`src/rtl/sevenseg_scan_ctrl_if.sv`:
```
// Display bundle between the debug source and the seven-segment scanner.
// The master drives the digit data; the slave (scanner) drives the board pins.
interface sevenseg_scan_ctrl_if #(
    parameter int NUM_DIGITS = 8,
    parameter int IDX_W      = $clog2(NUM_DIGITS)
);
    logic                    en;
    logic [4*NUM_DIGITS-1:0] data;
    logic [NUM_DIGITS-1:0]   dp_in;
    logic                    blank_lz;
    logic [NUM_DIGITS-1:0]   an;
    logic [6:0]              sev_out;
    logic                    dp_out;
    logic [IDX_W-1:0]        digit_idx;

    modport master (
        output en, data, dp_in, blank_lz,
        input  an, sev_out, dp_out, digit_idx
    );

    modport slave (
        input  en, data, dp_in, blank_lz,
        output an, sev_out, dp_out, digit_idx
    );
endinterface

```
`src/rtl/sevenseg_scan_ctrl.sv`:
```
// Multiplexed hex seven-segment scanner with frame snapshot,
// leading-zero blanking, run/hold and selectable pin polarity.
module sevenseg_scan_ctrl #(
    parameter int NUM_DIGITS     = 8,
    parameter int DIV_COUNT      = 500,
    parameter bit AN_ACTIVE_LOW  = 1'b1,
    parameter bit SEG_ACTIVE_LOW = 1'b1,
    parameter int IDX_W          = $clog2(NUM_DIGITS)
) (
    input logic                 clk,
    input logic                 Rst,
    sevenseg_scan_ctrl_if.slave bus
);
    localparam int CNT_W = $clog2(DIV_COUNT);
    localparam logic [CNT_W-1:0] CNT_LAST = CNT_W'(DIV_COUNT - 1);
    localparam logic [IDX_W-1:0] IDX_LAST = IDX_W'(NUM_DIGITS - 1);
    localparam logic [NUM_DIGITS-1:0] AN_OFF = {NUM_DIGITS{AN_ACTIVE_LOW}};
    localparam logic [6:0] SEG_OFF = {7{SEG_ACTIVE_LOW}};

    logic [CNT_W-1:0]        cnt_q, cnt_d;
    logic [IDX_W-1:0]        idx_q, idx_d;
    logic [4*NUM_DIGITS-1:0] snap_q, snap_d;
    logic [NUM_DIGITS-1:0]   snap_dp_q, snap_dp_d;
    logic                    load_pend_q, load_pend_d;
    logic [NUM_DIGITS-1:0]   an_q, an_d;
    logic [6:0]              seg_q, seg_d;
    logic                    dp_q, dp_d;
    logic [IDX_W-1:0]        didx_q, didx_d;

    logic                    tick;
    logic                    load;
    logic [NUM_DIGITS-1:0]   blank_vec;
    logic [3:0]              nib;
    logic                    show;
    logic [6:0]              lit;
    logic [NUM_DIGITS-1:0]   an_raw;
    logic                    dp_raw;

    function automatic logic [6:0] hex_low(input logic [3:0] n);
        logic [6:0] s;
        case (n)
            4'h0:    s = 7'b0000001;
            4'h1:    s = 7'b1001111;
            4'h2:    s = 7'b0010010;
            4'h3:    s = 7'b0000110;
            4'h4:    s = 7'b1001100;
            4'h5:    s = 7'b0100100;
            4'h6:    s = 7'b0100000;
            4'h7:    s = 7'b0001111;
            4'h8:    s = 7'b0000000;
            4'h9:    s = 7'b0000100;
            4'hA:    s = 7'b0001000;
            4'hB:    s = 7'b1100000;
            4'hC:    s = 7'b0110001;
            4'hD:    s = 7'b1000010;
            4'hE:    s = 7'b0110000;
            default: s = 7'b0111000;
        endcase
        return s;
    endfunction

    // Divider, scan index and frame snapshot
    always_comb begin
        tick = bus.en && (cnt_q == CNT_LAST);
        load = bus.en &&
               (load_pend_q || (tick && (idx_q == IDX_LAST)));
        cnt_d = cnt_q;
        if (bus.en) begin
            cnt_d = tick ? '0 : cnt_q + 1'b1;
        end
        idx_d = idx_q;
        if (tick) begin
            idx_d = (idx_q == IDX_LAST) ? '0 : idx_q + 1'b1;
        end
        snap_d      = load ? bus.data : snap_q;
        snap_dp_d   = load ? bus.dp_in : snap_dp_q;
        load_pend_d = load_pend_q && !bus.en;
    end

    // A digit is blank when it and every digit to its left are zero
    always_comb begin : lz_blk
        logic zero_run;
        zero_run  = 1'b1;
        blank_vec = '0;
        for (int i = NUM_DIGITS - 1; i >= 0; i--) begin
            zero_run = zero_run && (snap_q[4*i +: 4] == 4'h0);
            blank_vec[i] = bus.blank_lz && (i != 0) && zero_run;
        end
    end

    always_comb begin
        nib    = snap_q[{idx_q, 2'b00} +: 4];
        show   = bus.en && !blank_vec[idx_q];
        lit    = show ? ~hex_low(nib) : 7'b0000000;
        an_raw = '0;
        if (show) begin
            an_raw[idx_q] = 1'b1;
        end
        dp_raw = show && snap_dp_q[idx_q];
        an_d   = AN_ACTIVE_LOW ? ~an_raw : an_raw;
        seg_d  = SEG_ACTIVE_LOW ? ~lit : lit;
        dp_d   = SEG_ACTIVE_LOW ? ~dp_raw : dp_raw;
        didx_d = idx_q;
    end

    always_ff @(posedge clk or posedge Rst) begin
        if (Rst) begin
            cnt_q       <= '0;
            idx_q       <= '0;
            snap_q      <= '0;
            snap_dp_q   <= '0;
            load_pend_q <= 1'b1;
            an_q        <= AN_OFF;
            seg_q       <= SEG_OFF;
            dp_q        <= SEG_ACTIVE_LOW;
            didx_q      <= '0;
        end else begin
            cnt_q       <= cnt_d;
            idx_q       <= idx_d;
            snap_q      <= snap_d;
            snap_dp_q   <= snap_dp_d;
            load_pend_q <= load_pend_d;
            an_q        <= an_d;
            seg_q       <= seg_d;
            dp_q        <= dp_d;
            didx_q      <= didx_d;
        end
    end

    assign bus.an        = an_q;
    assign bus.sev_out   = seg_q;
    assign bus.dp_out    = dp_q;
    assign bus.digit_idx = didx_q;

endmodule
```
`src/flat_wrapper.sv`:
```
// flat-port wrapper written by rule: the top's interface ports become plain ports
module sevenseg_scan_ctrl_flat 
#(
    parameter int NUM_DIGITS     = 8,
    parameter int DIV_COUNT      = 500,
    parameter bit AN_ACTIVE_LOW  = 1'b1,
    parameter bit SEG_ACTIVE_LOW = 1'b1,
    parameter int IDX_W          = $clog2(NUM_DIGITS)
)
  (clk, Rst, bus_en, bus_data, bus_dp_in, bus_blank_lz, bus_an, bus_sev_out, bus_dp_out, bus_digit_idx);
  sevenseg_scan_ctrl_if #(.NUM_DIGITS(NUM_DIGITS), .IDX_W(IDX_W)) bus_i ();
  input logic clk;
  input logic Rst;
  input wire logic [$bits(bus_i.en)-1:0] bus_en;
  input wire logic [$bits(bus_i.data)-1:0] bus_data;
  input wire logic [$bits(bus_i.dp_in)-1:0] bus_dp_in;
  input wire logic [$bits(bus_i.blank_lz)-1:0] bus_blank_lz;
  output wire logic [$bits(bus_i.an)-1:0] bus_an;
  output wire logic [$bits(bus_i.sev_out)-1:0] bus_sev_out;
  output wire logic [$bits(bus_i.dp_out)-1:0] bus_dp_out;
  output wire logic [$bits(bus_i.digit_idx)-1:0] bus_digit_idx;
  assign bus_i.en = bus_en;
  assign bus_i.data = bus_data;
  assign bus_i.dp_in = bus_dp_in;
  assign bus_i.blank_lz = bus_blank_lz;
  assign bus_an = bus_i.an;
  assign bus_sev_out = bus_i.sev_out;
  assign bus_dp_out = bus_i.dp_out;
  assign bus_digit_idx = bus_i.digit_idx;
  sevenseg_scan_ctrl #(.NUM_DIGITS(NUM_DIGITS), .DIV_COUNT(DIV_COUNT), .AN_ACTIVE_LOW(AN_ACTIVE_LOW), .SEG_ACTIVE_LOW(SEG_ACTIVE_LOW), .IDX_W(IDX_W)) u_core (.clk(clk), .Rst(Rst), .bus(bus_i));
endmodule
```
`config.mk`:
```
export PLATFORM = asap7
export DESIGN_NAME = sevenseg_scan_ctrl_flat
export DESIGN_NICKNAME = d
export VERILOG_FILES = /design/src/rtl/sevenseg_scan_ctrl_if.sv /design/src/rtl/sevenseg_scan_ctrl.sv /design/src/flat_wrapper.sv
export SDC_FILE = /design/constraint.sdc
export NUM_CORES = 1
export LEC_CHECK = 0
export CORE_ASPECT_RATIO = 0.7
export CORE_MARGIN = 1
export CORE_UTILIZATION = 42
export CORNER = BC
export CTS_BUF_LIST = BUFx8_ASAP7_75t_R BUFx16f_ASAP7_75t_R
export CTS_CLUSTER_SIZE = 12
export DETAILED_ROUTE_END_ITERATION = 10
export DONT_BUFFER_PORTS = 1
export PLACE_DENSITY = 0.63
export SKIP_LAST_GASP = 1
export SYNTH_ARGS = -nofsm -noshare
export SYNTH_HDL_FRONTEND = slang
export SYNTH_SLANG_ARGS = --single-unit
```
`constraint.sdc`:
```
# times in ps, capacitances in fF
create_clock -name clk -period 435 [get_ports clk]
set_clock_uncertainty 20 [all_clocks]
set_input_delay 65.25 -clock clk [delete_from_list [all_inputs] [get_ports clk]]
set_output_delay 65.25 -clock clk [all_outputs]
set_load 5 [all_outputs]
```
* After elaboration in Yosys (flattened, before gate mapping)
Memories as Yosys holds them, arrays and structs flattened. Cells that the tools add are included.
Cells by class: mux-type cells 10, equal/unequal tests 2, reduce and logical (&&, ||, !) cells 30, order comparisons 2, shift operators 1, bitwise gates (word level) 4, $add $sub $neg 2
Operator list (count):
- variable part select 32 x 6 -> 4 bit | 1
- zero test 4 bit | 7
- logical AND 1 bit | 20
- inverter 7 bit | 2
- adder 9 x 1 -> 9 bit (second input constant) | 1
- == test 9 bit (second input constant) | 1
- 2-to-1 mux 9 bit | 1
- 2-to-1 mux 8 bit | 1
- inverter 8 bit | 1
- 2-to-1 mux 7 bit | 1
- binary-select mux 1 bit (select 3 bit) | 2
- less-than comparator 3 x 4 -> 1 bit (second input constant) | 1
- adder 3 x 1 -> 3 bit (second input constant) | 1
- demux 1 bit (select 3 bit) | 1
- == test 3 bit (second input constant) | 1
- >= comparator 3 x 1 -> 1 bit (second input constant) | 1
- 2-to-1 mux 1 bit | 3
- 2-to-1 mux 3 bit | 1
- zero test 1 bit | 2
- logical OR 1 bit | 1
- inverter 1 bit | 1
Word-level totals: input port bits 44, flip-flop bits (word level) 72, output and inout bits 19, logic and storage cells 61, memories kept 1, bits in read-only memories 112
Memories:
- (no name shown) | words 16, bits a word 7, read ports 1, clocked after memory_dff 0, wr ports 0, RTL line sevenseg_scan_ctrl.sv:41 | case (n)

* Depth between registers and ports, before layout
Gate-level depths: netlist (run 1).
word-level depth 14, mapped depth 9, depth with buffers taken out 7

* Least setup slack after synthesis (run 1)
No wires, ideal clock.
path type in2reg, start point input port bus_en, end point register u_core.snap_dp_q[0], stages on the path 8, slack 157.9 ps, arrival time 242.5 ps, setup time 14.6 ps, buffers on the path 2, required time 400.4 ps, path through INVx2 > OR3x2 > OR5x1 > BUFx3 > OR4x1 > OAI21x1 > BUFx3 > AO21x2
On the way: longest elaborated chain between the ends 4
RTL lines:
- from (decl) | RTL line flat_wrapper.sv:14 | input wire logic [$bits(bus_i.en)-1:0] bus_en;
- logical AND 1 bit | RTL line sevenseg_scan_ctrl.sv:64 | tick = bus.en && (cnt_q == CNT_LAST);
- logical AND 1 bit | RTL line sevenseg_scan_ctrl.sv:66 | (load_pend_q || (tick && (idx_q == IDX_LAST)));
- logical OR 1 bit | RTL line sevenseg_scan_ctrl.sv:66
- logical AND 1 bit (*) | RTL line sevenseg_scan_ctrl.sv:65 | load = bus.en &&
- to (signal assigned) | RTL line sevenseg_scan_ctrl.sv:121 | snap_dp_q <= snap_dp_d;
- to (decl) | RTL line sevenseg_scan_ctrl.sv:23 | logic [NUM_DIGITS-1:0] snap_dp_q, snap_dp_d;
Every way passes the cells marked *; elsewhere a longest branch is shown, timed or not. A chain may end at the register's enable or synchronous reset.

* Worst setup path in the final report (run 1)
start point register u_core.idx_q[0] (netlist: u_core.didx_d[0]), end point register u_core.seg_q[6] (netlist: u_core.bus.sev_out[6])
On the way: longest elaborated chain between the ends 6, elaborated cells on any way between the ends 9, those cells by class shift (1); mux (3); bitwise (2); reduce/logical (2); memory (1)
RTL lines:
- from (decl) | RTL line sevenseg_scan_ctrl.sv:21 | logic [IDX_W-1:0] idx_q, idx_d;
- from (signal assigned) | RTL line sevenseg_scan_ctrl.sv:119 | idx_q <= idx_d;
- branches (longest 4 deep; another with memory read (16 x 7 bit))
- 2-to-1 mux 7 bit (*) | RTL line sevenseg_scan_ctrl.sv:94 | lit = show ? ~hex_low(nib) : 7'b0000000;
- inverter 7 bit (*) | RTL line sevenseg_scan_ctrl.sv:101 | seg_d = SEG_ACTIVE_LOW ? ~lit : lit;
- net u_core.seg_d[6] | RTL line sevenseg_scan_ctrl.sv:26 | logic [6:0] seg_q, seg_d;
- to (signal assigned) | RTL line sevenseg_scan_ctrl.sv:124 | seg_q <= seg_d;
- to (decl) | RTL line sevenseg_scan_ctrl.sv:26
Mark *: on every way through the listed nets, which the timed path passes. The select of a mux whose other input is x is not followed.

==> metrics.txt, run 1 <==
final hold violations 0; Final Max Tran Viols 0; first-pass GRT wire length 1570 µm; Main synth FF type DFFASRHQNx1; dpl hpwl 736 µm; M3 usage 11.7%; area share of the largest cell type after synthesis 51.2%; Peak VDD IR 3.11 mV; Netlist cell types 32; wire per inst 2.04 µm; GRT Resource Usage Total 6.98%; max cap viols 0; RD Place Congestion 0.567; area leader, netlist DFFASRHQNx1; share of cells above drive strength 1 27.2%; CTS tree done; fin crit period 331 ps; Die Y 11.4 µm; ant diodes 0; post-synthesis async set-or-reset flop share 100%; GRT Residual Overflow 0; final setup violation count 0; PortBufs 0; DRC Markers 0; outcome finished, final reports clean; CP Class reg -> reg; number of global-route vias before repair 3089; f_max 3020 MHz; Leak 27.4 nW; IO Pins 63; unrepaired setup endpoints after global routing false; M4 Usage GRT 4.02%; layer with the highest usage M2; Die X 15.5 µm; crit path launch type flop; Clock Tree Root BUFx8; M2 Routed Length 408 µm; top-count cell post-synth DFFASRHQNx1; H-tree Lvls 3; Worst Path Arrival 347 ps; yosys warns 1; core area 123 µm²; Skew-Pair Late Insertion Delay 41 ps; Power Density 11500 nW/µm²; largest net degree at the start of global routing 61; Worst-Margin Slew 168 ps; row count 34; M4 wire len 122 µm; drt first pass iters 4; CTS resizes 0; Synth top cells by count DFFASRHQNx1, NOR2x1, AO21x2, INVx1, AND2x2; Routed WL 1000 µm; most area-consuming cells after synthesis DFFASRHQNx1, NOR2x1, AO21x2, AND2x2, NAND2x1; CTS Buf Count 9; Antenna Violating Nets Remaining 0; relative slew slack 47.6%; layout overhead on the synthesized area 11.3%; Final Cycle Share 76.2%; register area share after synthesis 51.2%; Post-Syn Instances 350; WP data required 450 ps; Final #Nets 463; Starting Density 43.3%; clock sinks 72; DR iter-0 viols 77; vias 3353; crit path max fanout 14; WL M3 439 µm; number of synthesized register bits 72; TNS Setup 0 ps; M2 usage 16.7%; CP endpoint kind flop; Avg Cell Area, Syn 0.152 µm²; clock-pin slew on the worst setup and hold paths 13 ps; die area 177 µm²; Post-CTS Setup Inserts 0; via density per instance 6.83; total power 0.679 mW; Synth Cell Area 53.3 µm²; Clock Tree Buf Depth 2; Hold WC Path Type in -> reg
[path summary, 6_finish.rpt]
check	start	to	slack (ps)	depth (start not counted)
max reg2reg	u_core.didx_d[0]	u_core.bus.sev_out[6]	104	7
max in group asynchronous	Rst	u_core.snap_dp_q[2]	277	2
min	bus_dp_in[1]	u_core.snap_dp_q[1]	6	1
max	u_core.didx_d[0]	u_core.bus.sev_out[6]	104	7
min reg2reg	u_core.load_pend_q	u_core.load_pend_q	25	1
min in group asynchronous	Rst	u_core.bus.digit_idx[2]	29	1
[where the power goes]
part           switching [mW]  internal, mW
logic                  0.0784        0.0902
clock network          0.0948         0.110
registers              0.0406         0.266
[area by class of cell]
| class | instances | area [µm²] |
|---|---|---|
| fill | 662 | 63.6 |
| multi-input combinational | 224 | 22.7 |
| timing repair buffer | 5 | 0.481 |
| sequential | 72 | 27.3 |
| inverter | 35 | 1.57 |
| tap | 68 | 1.98 |
| clock inverter | 5 | 0.394 |
| tie | 72 | 3.15 |
| clock buffer | 10 | 1.75 |
[cells by family (layout without fill, tap and decap cells)]
logic type	after synthesis	count (layout)	share of synthesized area, %
flip-flops	72	72	51.2
buffers and inverters	53	55	6.13
adder cells (fa/ha/maj)	1	1	0.246
AO/OA/AOI/OAI	86	86	18.0
XOR/XNOR	9	9	2.71
other	1	72	0.0821
AND/OR/NAND/NOR	128	128	21.6
[per-stage QoR]
stage	hold slack (ps)	util (%)	cell area (µm²)	worst slack (ps)	cells
floorplan	21.2	-	56.4	142	421
global placement	24.5	46.4	57.1	111	475
detailed placement	24.0	46.4	57.1	109	475
CTS	5.29	48.2	59.3	106	491
global route	4.50	48.2	59.3	95.6	491
finish	6.39	48.2	59.3	104	491
[layer usage]
metal,part of all wire [%],up-vias
M1,-,1243
M2,41,1857
M3,44,219
M4,12,34
M5,3.0,0
M6,0,0
M7,0,-
[placed cells by master, fill, tap and decap left out, types with 4 or more instances in the layout]
| cell | count |
|---|---|
| INVx1 | 32 |
| OR4x1 | 9 |
| AO21x2 | 40 |
| TIEHIx1 | 72 |
| AO221x1 | 7 |
| NAND2x1 | 19 |
| AOI21x1 | 5 |
| OA21x2 | 7 |
| OA211x2 | 7 |
| OR3x1 | 11 |
| XNOR2x2 | 7 |
| DFFASRHQNx1 | 72 |
| AND4x1 | 4 |
| BUFx8 | 10 |
| INVx2 | 4 |
| AND3x1 | 6 |
| AND2x2 | 23 |
| AO21x1 | 10 |
| NOR2x1 | 50 |
[critical path: stages, from the launching register on]
cell and delay, ps:
DFFASRHQNx1 77, INVx1 54, OA211x2 48, OR4x1 30, AND2x2 27, XNOR2x2 22, OA211x2 22, OR3x1 21
[timing repair]
action                                  CTS  global route
hold buffers                              1             0
endpoints found under the hold margin     1             0
endpoints found under the setup margin    0             0
[sequential cells by signal, summed over array words and instances (netlist names)]
| name | cells |
|---|---|
| u_core.bus.digit_idx | 3 |
| u_core.didx_d | 3 |
| u_core.cnt_q | 9 |
| u_core.snap_dp_q | 8 |
| u_core.bus.an | 8 |
| u_core.load_pend_q | 1 |
| u_core.snap_q | 32 |
| u_core.bus.sev_out | 7 |
| u_core.bus.dp_out | 1 |
No activity file was read; power rests on OpenSTA's default activity.
==> run 2: changes to the inputs <==
ABC_AREA = 1   (was unset)
clock period = 320 ps   (was 435 ps; I/O delays follow)
==> metrics.txt, run 2 <==
Design Area, Final 74.2 µm²; area leader, netlist DFFASRHQNx1; max reg flops 32; Worst-Margin Slew 135 ps; core area 145 µm²; register area share after synthesis 44.0%; commonest cells after routing, fill and taps aside NOR2x1, BUFx2, AOI21x1; most common cell after layout, fill and taps aside NOR2x1; largest net degree at the start of global routing 42; clock sinks 72; Die Y 12.2 µm; Placed Instances 590; relative slew slack 57.7%; WP data required 325 ps; final hold violations 0; IO Pins 63; Main synth FF type DFFASRHQNx1; Peak VDD IR 4.48 mV; largest registers u_core.snap_q: 32 flops, u_core.cnt_q: 9 flops; post-synthesis async set-or-reset flop share 100%; PortBufs 0; area share of the largest cell type after synthesis 44.0%; first-pass GRT wire length 1960 µm; Post-CTS Setup Inserts 0; drt first pass iters 4; dpl hpwl 895 µm; Hold WC Path Type in -> reg; via density per instance 6.15; total power 1.19 mW; Routed WL 1180 µm; Finished Layout Cells 686; vias 4218; Post-Syn Instances 455; outcome finished, final reports clean; number of global-route vias before repair 4048; crit path launch type flop; f_max 3430 MHz; Synth Cell Area 62.0 µm²; Worst Path Arrival 297 ps; row count 37; Skew-Pair Late Insertion Delay 41 ps; die area 201 µm²; sw power 0.487 mW; max cap viols 0; CTS Buf Count 9; DRC Markers 0; CTS tree done; Leak 36.8 nW; CP endpoint kind flop; GRT Residual Overflow 0; CTS resizes 0; origin of the critical flop-to-flop path u_core.didx_d[0]; register with the most flip-flops u_core.snap_q; hold path startpoint bus_dp_in[2]; Power Density 16000 nW/µm²; final setup violation count 0; Final #Nets 652; number of synthesized register bits 72; Antenna Violating Nets Remaining 0; Clock Tree Root BUFx8; yosys warns 1; Gate power share 40.4%; Cell Area, Placed 66.4 µm²; Post-CTS Hold Fix Bufs 81; ant diodes 0; RD Place Congestion 0.559; Starting Density 42.9%; Avg Cell Area, Syn 0.136 µm²; Clock Tree Buf Depth 2; crit path max fanout 41; GRT Resource Usage Total 7.73%; Clock power frac 21.1%; unrepaired setup endpoints after global routing false; DR iter-0 viols 56; crit path from u_core.didx_d[0]; wire per inst 1.71 µm; layout overhead on the synthesized area 19.7%; H-tree Lvls 3; Seq pwr share 38.5%; CP Class reg -> reg; top-count cell post-synth NOR2x1; Netlist cell types 27; Final Max Tran Viols 0; TNS Setup 0 ps; Sw Ratio 40.9%; Die X 16.5 µm; fin crit period 292 ps; Final Cycle Share 91.2%; Synth top cells by count NOR2x1, AOI21x1, DFFASRHQNx1, INVx1, NAND2x1; share of cells above drive strength 1 21.2%; clock-pin slew on the worst setup and hold paths 11 ps; most area-consuming cells after synthesis DFFASRHQNx1, AOI21x1, NOR2x1, NAND2x1, OAI21x1; Internal 0.704 mW
==> run 2: kinds of logic (layout without fill, tap and decap cells) <==
kind of cell / after synthesis / count (layout) / share of synthesized area, %
buffers and inverters: 93 / 179 / 8.39
other: 1 / 72 / 0.0705
XOR/XNOR: 5 / 5 / 1.29
AO/OA/AOI/OAI: 127 / 127 / 23.5
AND/OR/NAND/NOR: 157 / 157 / 22.8
flip-flops: 72 / 72 / 44.0
==> run 2: critical path, cell delays in order (launching register included) <==
cell,delay (ps)
DFFASRHQNx1,66
INVx3,35
AND3x1,31
AOI21x1,25
BUFx6f,29
NOR2x1,15
BUFx2,18
AOI21x1,8
==> run 2: routing by layer <==
layer	GRT usage [%]	wire length, µm
M5	1.86	24
M3	13.6	537
M7	0	0
M4	3.51	114
M6	0	0
M2	19.4	500
==> run 2: path summary, 6_finish.rpt <==
check	depth (start not counted)	to	slack (ps)
worst min register to register	1	u_core.snap_dp_q[2]	20
worst max-delay path	7	u_core.snap_q[5]	28
worst min-delay path	3	u_core.snap_dp_q[2]	2
min in group asynchronous	1	u_core.bus.digit_idx[1]	6
max in group asynchronous	2	u_core.snap_q[31]	195
worst max register to register	7	u_core.snap_q[5]	28
==> run 2: cell type report <==
cell class	count	area [µm²]
fillers	792	70.4
multi-input cells	289	29.5
flip-flops and latches	72	27.3
repair buffers	91	6.95
inverters	73	3.28
tie cells	72	3.15
well taps	74	2.16
clock buffers	9	1.57
clock inverters	6	0.335
==> run 2: power groups by stage <==
stage	Sequential (mW)	Combinational, mW	Clock (mW)
after floorplan	0.453	0.454	0
after global placement	0.463	0.465	0
after detailed placement	0.464	0.468	0
after CTS	0.458	0.483	0.256
after global routing	0.462	0.506	0.267
final	0.458	0.481	0.251
==> run 2: through the flow <==
step | hold WS (ps) | setup slack, ps | util [%]
after floorplan | 18.0 | 44.0 | -
after global placement | 19.1 | 54.6 | 45.9
after detailed placement | 19.8 | 48.8 | 45.9
after CTS | 0.476 | 37.7 | 51.3
after global routing | 0.318 | 22.4 | 51.3
final | 1.78 | 28.3 | 51.3
==> run 3: changes to the inputs <==
PLACE_DENSITY = unset   (was 0.63)
PLACE_DENSITY_LB_ADDON = 0.3   (was unset)
SKIP_CTS_REPAIR_TIMING = 1   (was unset)
==> metrics.txt, run 3 (synthesized netlist as in run 2, its figures left out) <==
CTS Buf Count 9; H-tree Lvls 3; WP data required 325 ps; CP bufs+invs 3; GRT Resource Usage Total 7.51%; total power 1.23 mW; CP endpoint kind flop; number of global-route vias before repair 3764; Final #Nets 653; wire per inst 1.71 µm; die area 201 µm²; max cap viols 0; CP max stage delay 80 ps; layout overhead on the synthesized area 20.4%; commonest cells after routing, fill and taps aside NOR2x1, BUFx2, AOI21x1; largest registers u_core.snap_q: 32 flops, u_core.cnt_q: 9 flops; Routed WL 1180 µm; Worst path slowest cell DFFASRHQNx1; Leak 37.5 nW; Hold WC Path Type in -> reg; dpl hpwl 895 µm; Die Y 12.2 µm; fin crit period 307 ps; DRC Markers 0; register with the most flip-flops u_core.snap_q; first-pass GRT wire length 1890 µm; final setup violation count 0; Final Cycle Share 95.8%; Setup crit end u_core.snap_dp_q[4]; crit path max fanout 43; TNS Setup 0 ps; origin of the critical flop-to-flop path u_core.didx_d[0]; unrepaired setup endpoints after global routing false; Skew-Pair Late Insertion Delay 41 ps; CP Depth 7; clock-pin slew on the worst setup and hold paths 12 ps; crit path from u_core.didx_d[0]; f_max 3260 MHz; max reg flops 32; crit path launch type flop; final hold violations 1; most common cell after layout, fill and taps aside NOR2x1; CP Class reg -> reg; worst setup margin 13.4 ps; cell mode on critical path AOI21x1; failing checks hold timing; reg-to-reg slack, setup 13 ps; Peak VDD IR 4.25 mV; Placed Instances 591; Antenna Violating Nets Remaining 0; drt first pass iters 4; share of cells above drive strength 1 21.7%; Final Max Tran Viols 0; Die X 16.5 µm; Finished Layout Cells 688; Starting Density 42.9%; Worst Path Arrival 312 ps; ant diodes 0; IO Pins 63; Hold WS -0.0356 ps; outcome finished with violations; via density per instance 6.14; Cell Area, Placed 66.6 µm²; relative slew slack 51.7%; vias 4221; CP top delay family buffers and inverters; row count 37; GRT Residual Overflow 0; Power Density 16500 nW/µm²; worst reg2reg endpoint u_core.snap_dp_q[4]; critical-path cell list INVx3 > AND3x1 > AOI21x1 > BUFx6f > NOR2x1 > BUFx2 > AOI21x1; Clock Tree Buf Depth 2; core area 145 µm²; dpl ws 32.9 ps; Post-Route Utilization 51.6%; CTS tree done; Filler cells 767; clock sinks 72; Clock Tree Root BUFx8; RD Place Congestion 0.548; Worst-Margin Slew 155 ps; PortBufs 0; largest net degree at the start of global routing 44; worst r2r path cells 7; DR iter-0 viols 50; Design Area, Final 74.7 µm²
run 3: worst min-delay path by stage:
stage | end | slack (ps) | startpoint | cells after the start
detailed placement | u_core.snap_dp_q[6] | 19 | u_core.snap_dp_q[6] | 1
global placement | u_core.snap_dp_q[6] | 19 | u_core.snap_dp_q[6] | 1
finish | u_core.snap_q[13] | -0.04 | bus_data[13] | 3
floorplan | u_core.snap_dp_q[0] | 18 | u_core.snap_dp_q[0] | 1
CTS | u_core.load_pend_q | -20 | bus_en | 1
global route | u_core.snap_q[13] | 0.5 | bus_data[13] | 3
run 3: layout make-up:
cell class                 count  area (µm²)  share of cell area, %
multi-input combinational    289        29.5                   39.5
sequential                    72        27.3                   36.6
timing repair buffer          92        7.16                   9.59
inverter                      73        3.28                   4.39
tie                           72        3.15                   4.22
tap                           74        2.16                   2.89
clock buffer                  10        1.75                   2.34
clock inverter                 6       0.408                  0.547
run 3: layer usage:
metal	share of wire (%)	up-vias	global-route usage (%)	wire (µm)
M5	2.1	0	2.27	25
M2	42	2293	18.7	494
M3	45	221	12.7	533
M4	11	40	3.92	125
M7	0	-	0	0
M1	-	1667	-	-
M6	0	0	0	0
run 3: power by group:
| group | switching (mW) | internal [mW] |
|---|---|---|
| sequential | 0.0686 | 0.393 |
| clock | 0.126 | 0.149 |
| combinational | 0.303 | 0.189 |
| total | 0.498 | 0.730 |
run 3: tightest hold or removal path: cells and delay by family:
| kind | cells | cell delay, ps |
|---|---|---|
| buf+inv | 1 | 11 |
| simple gates | 1 | 7 |
| compound gates | 1 | 6 |
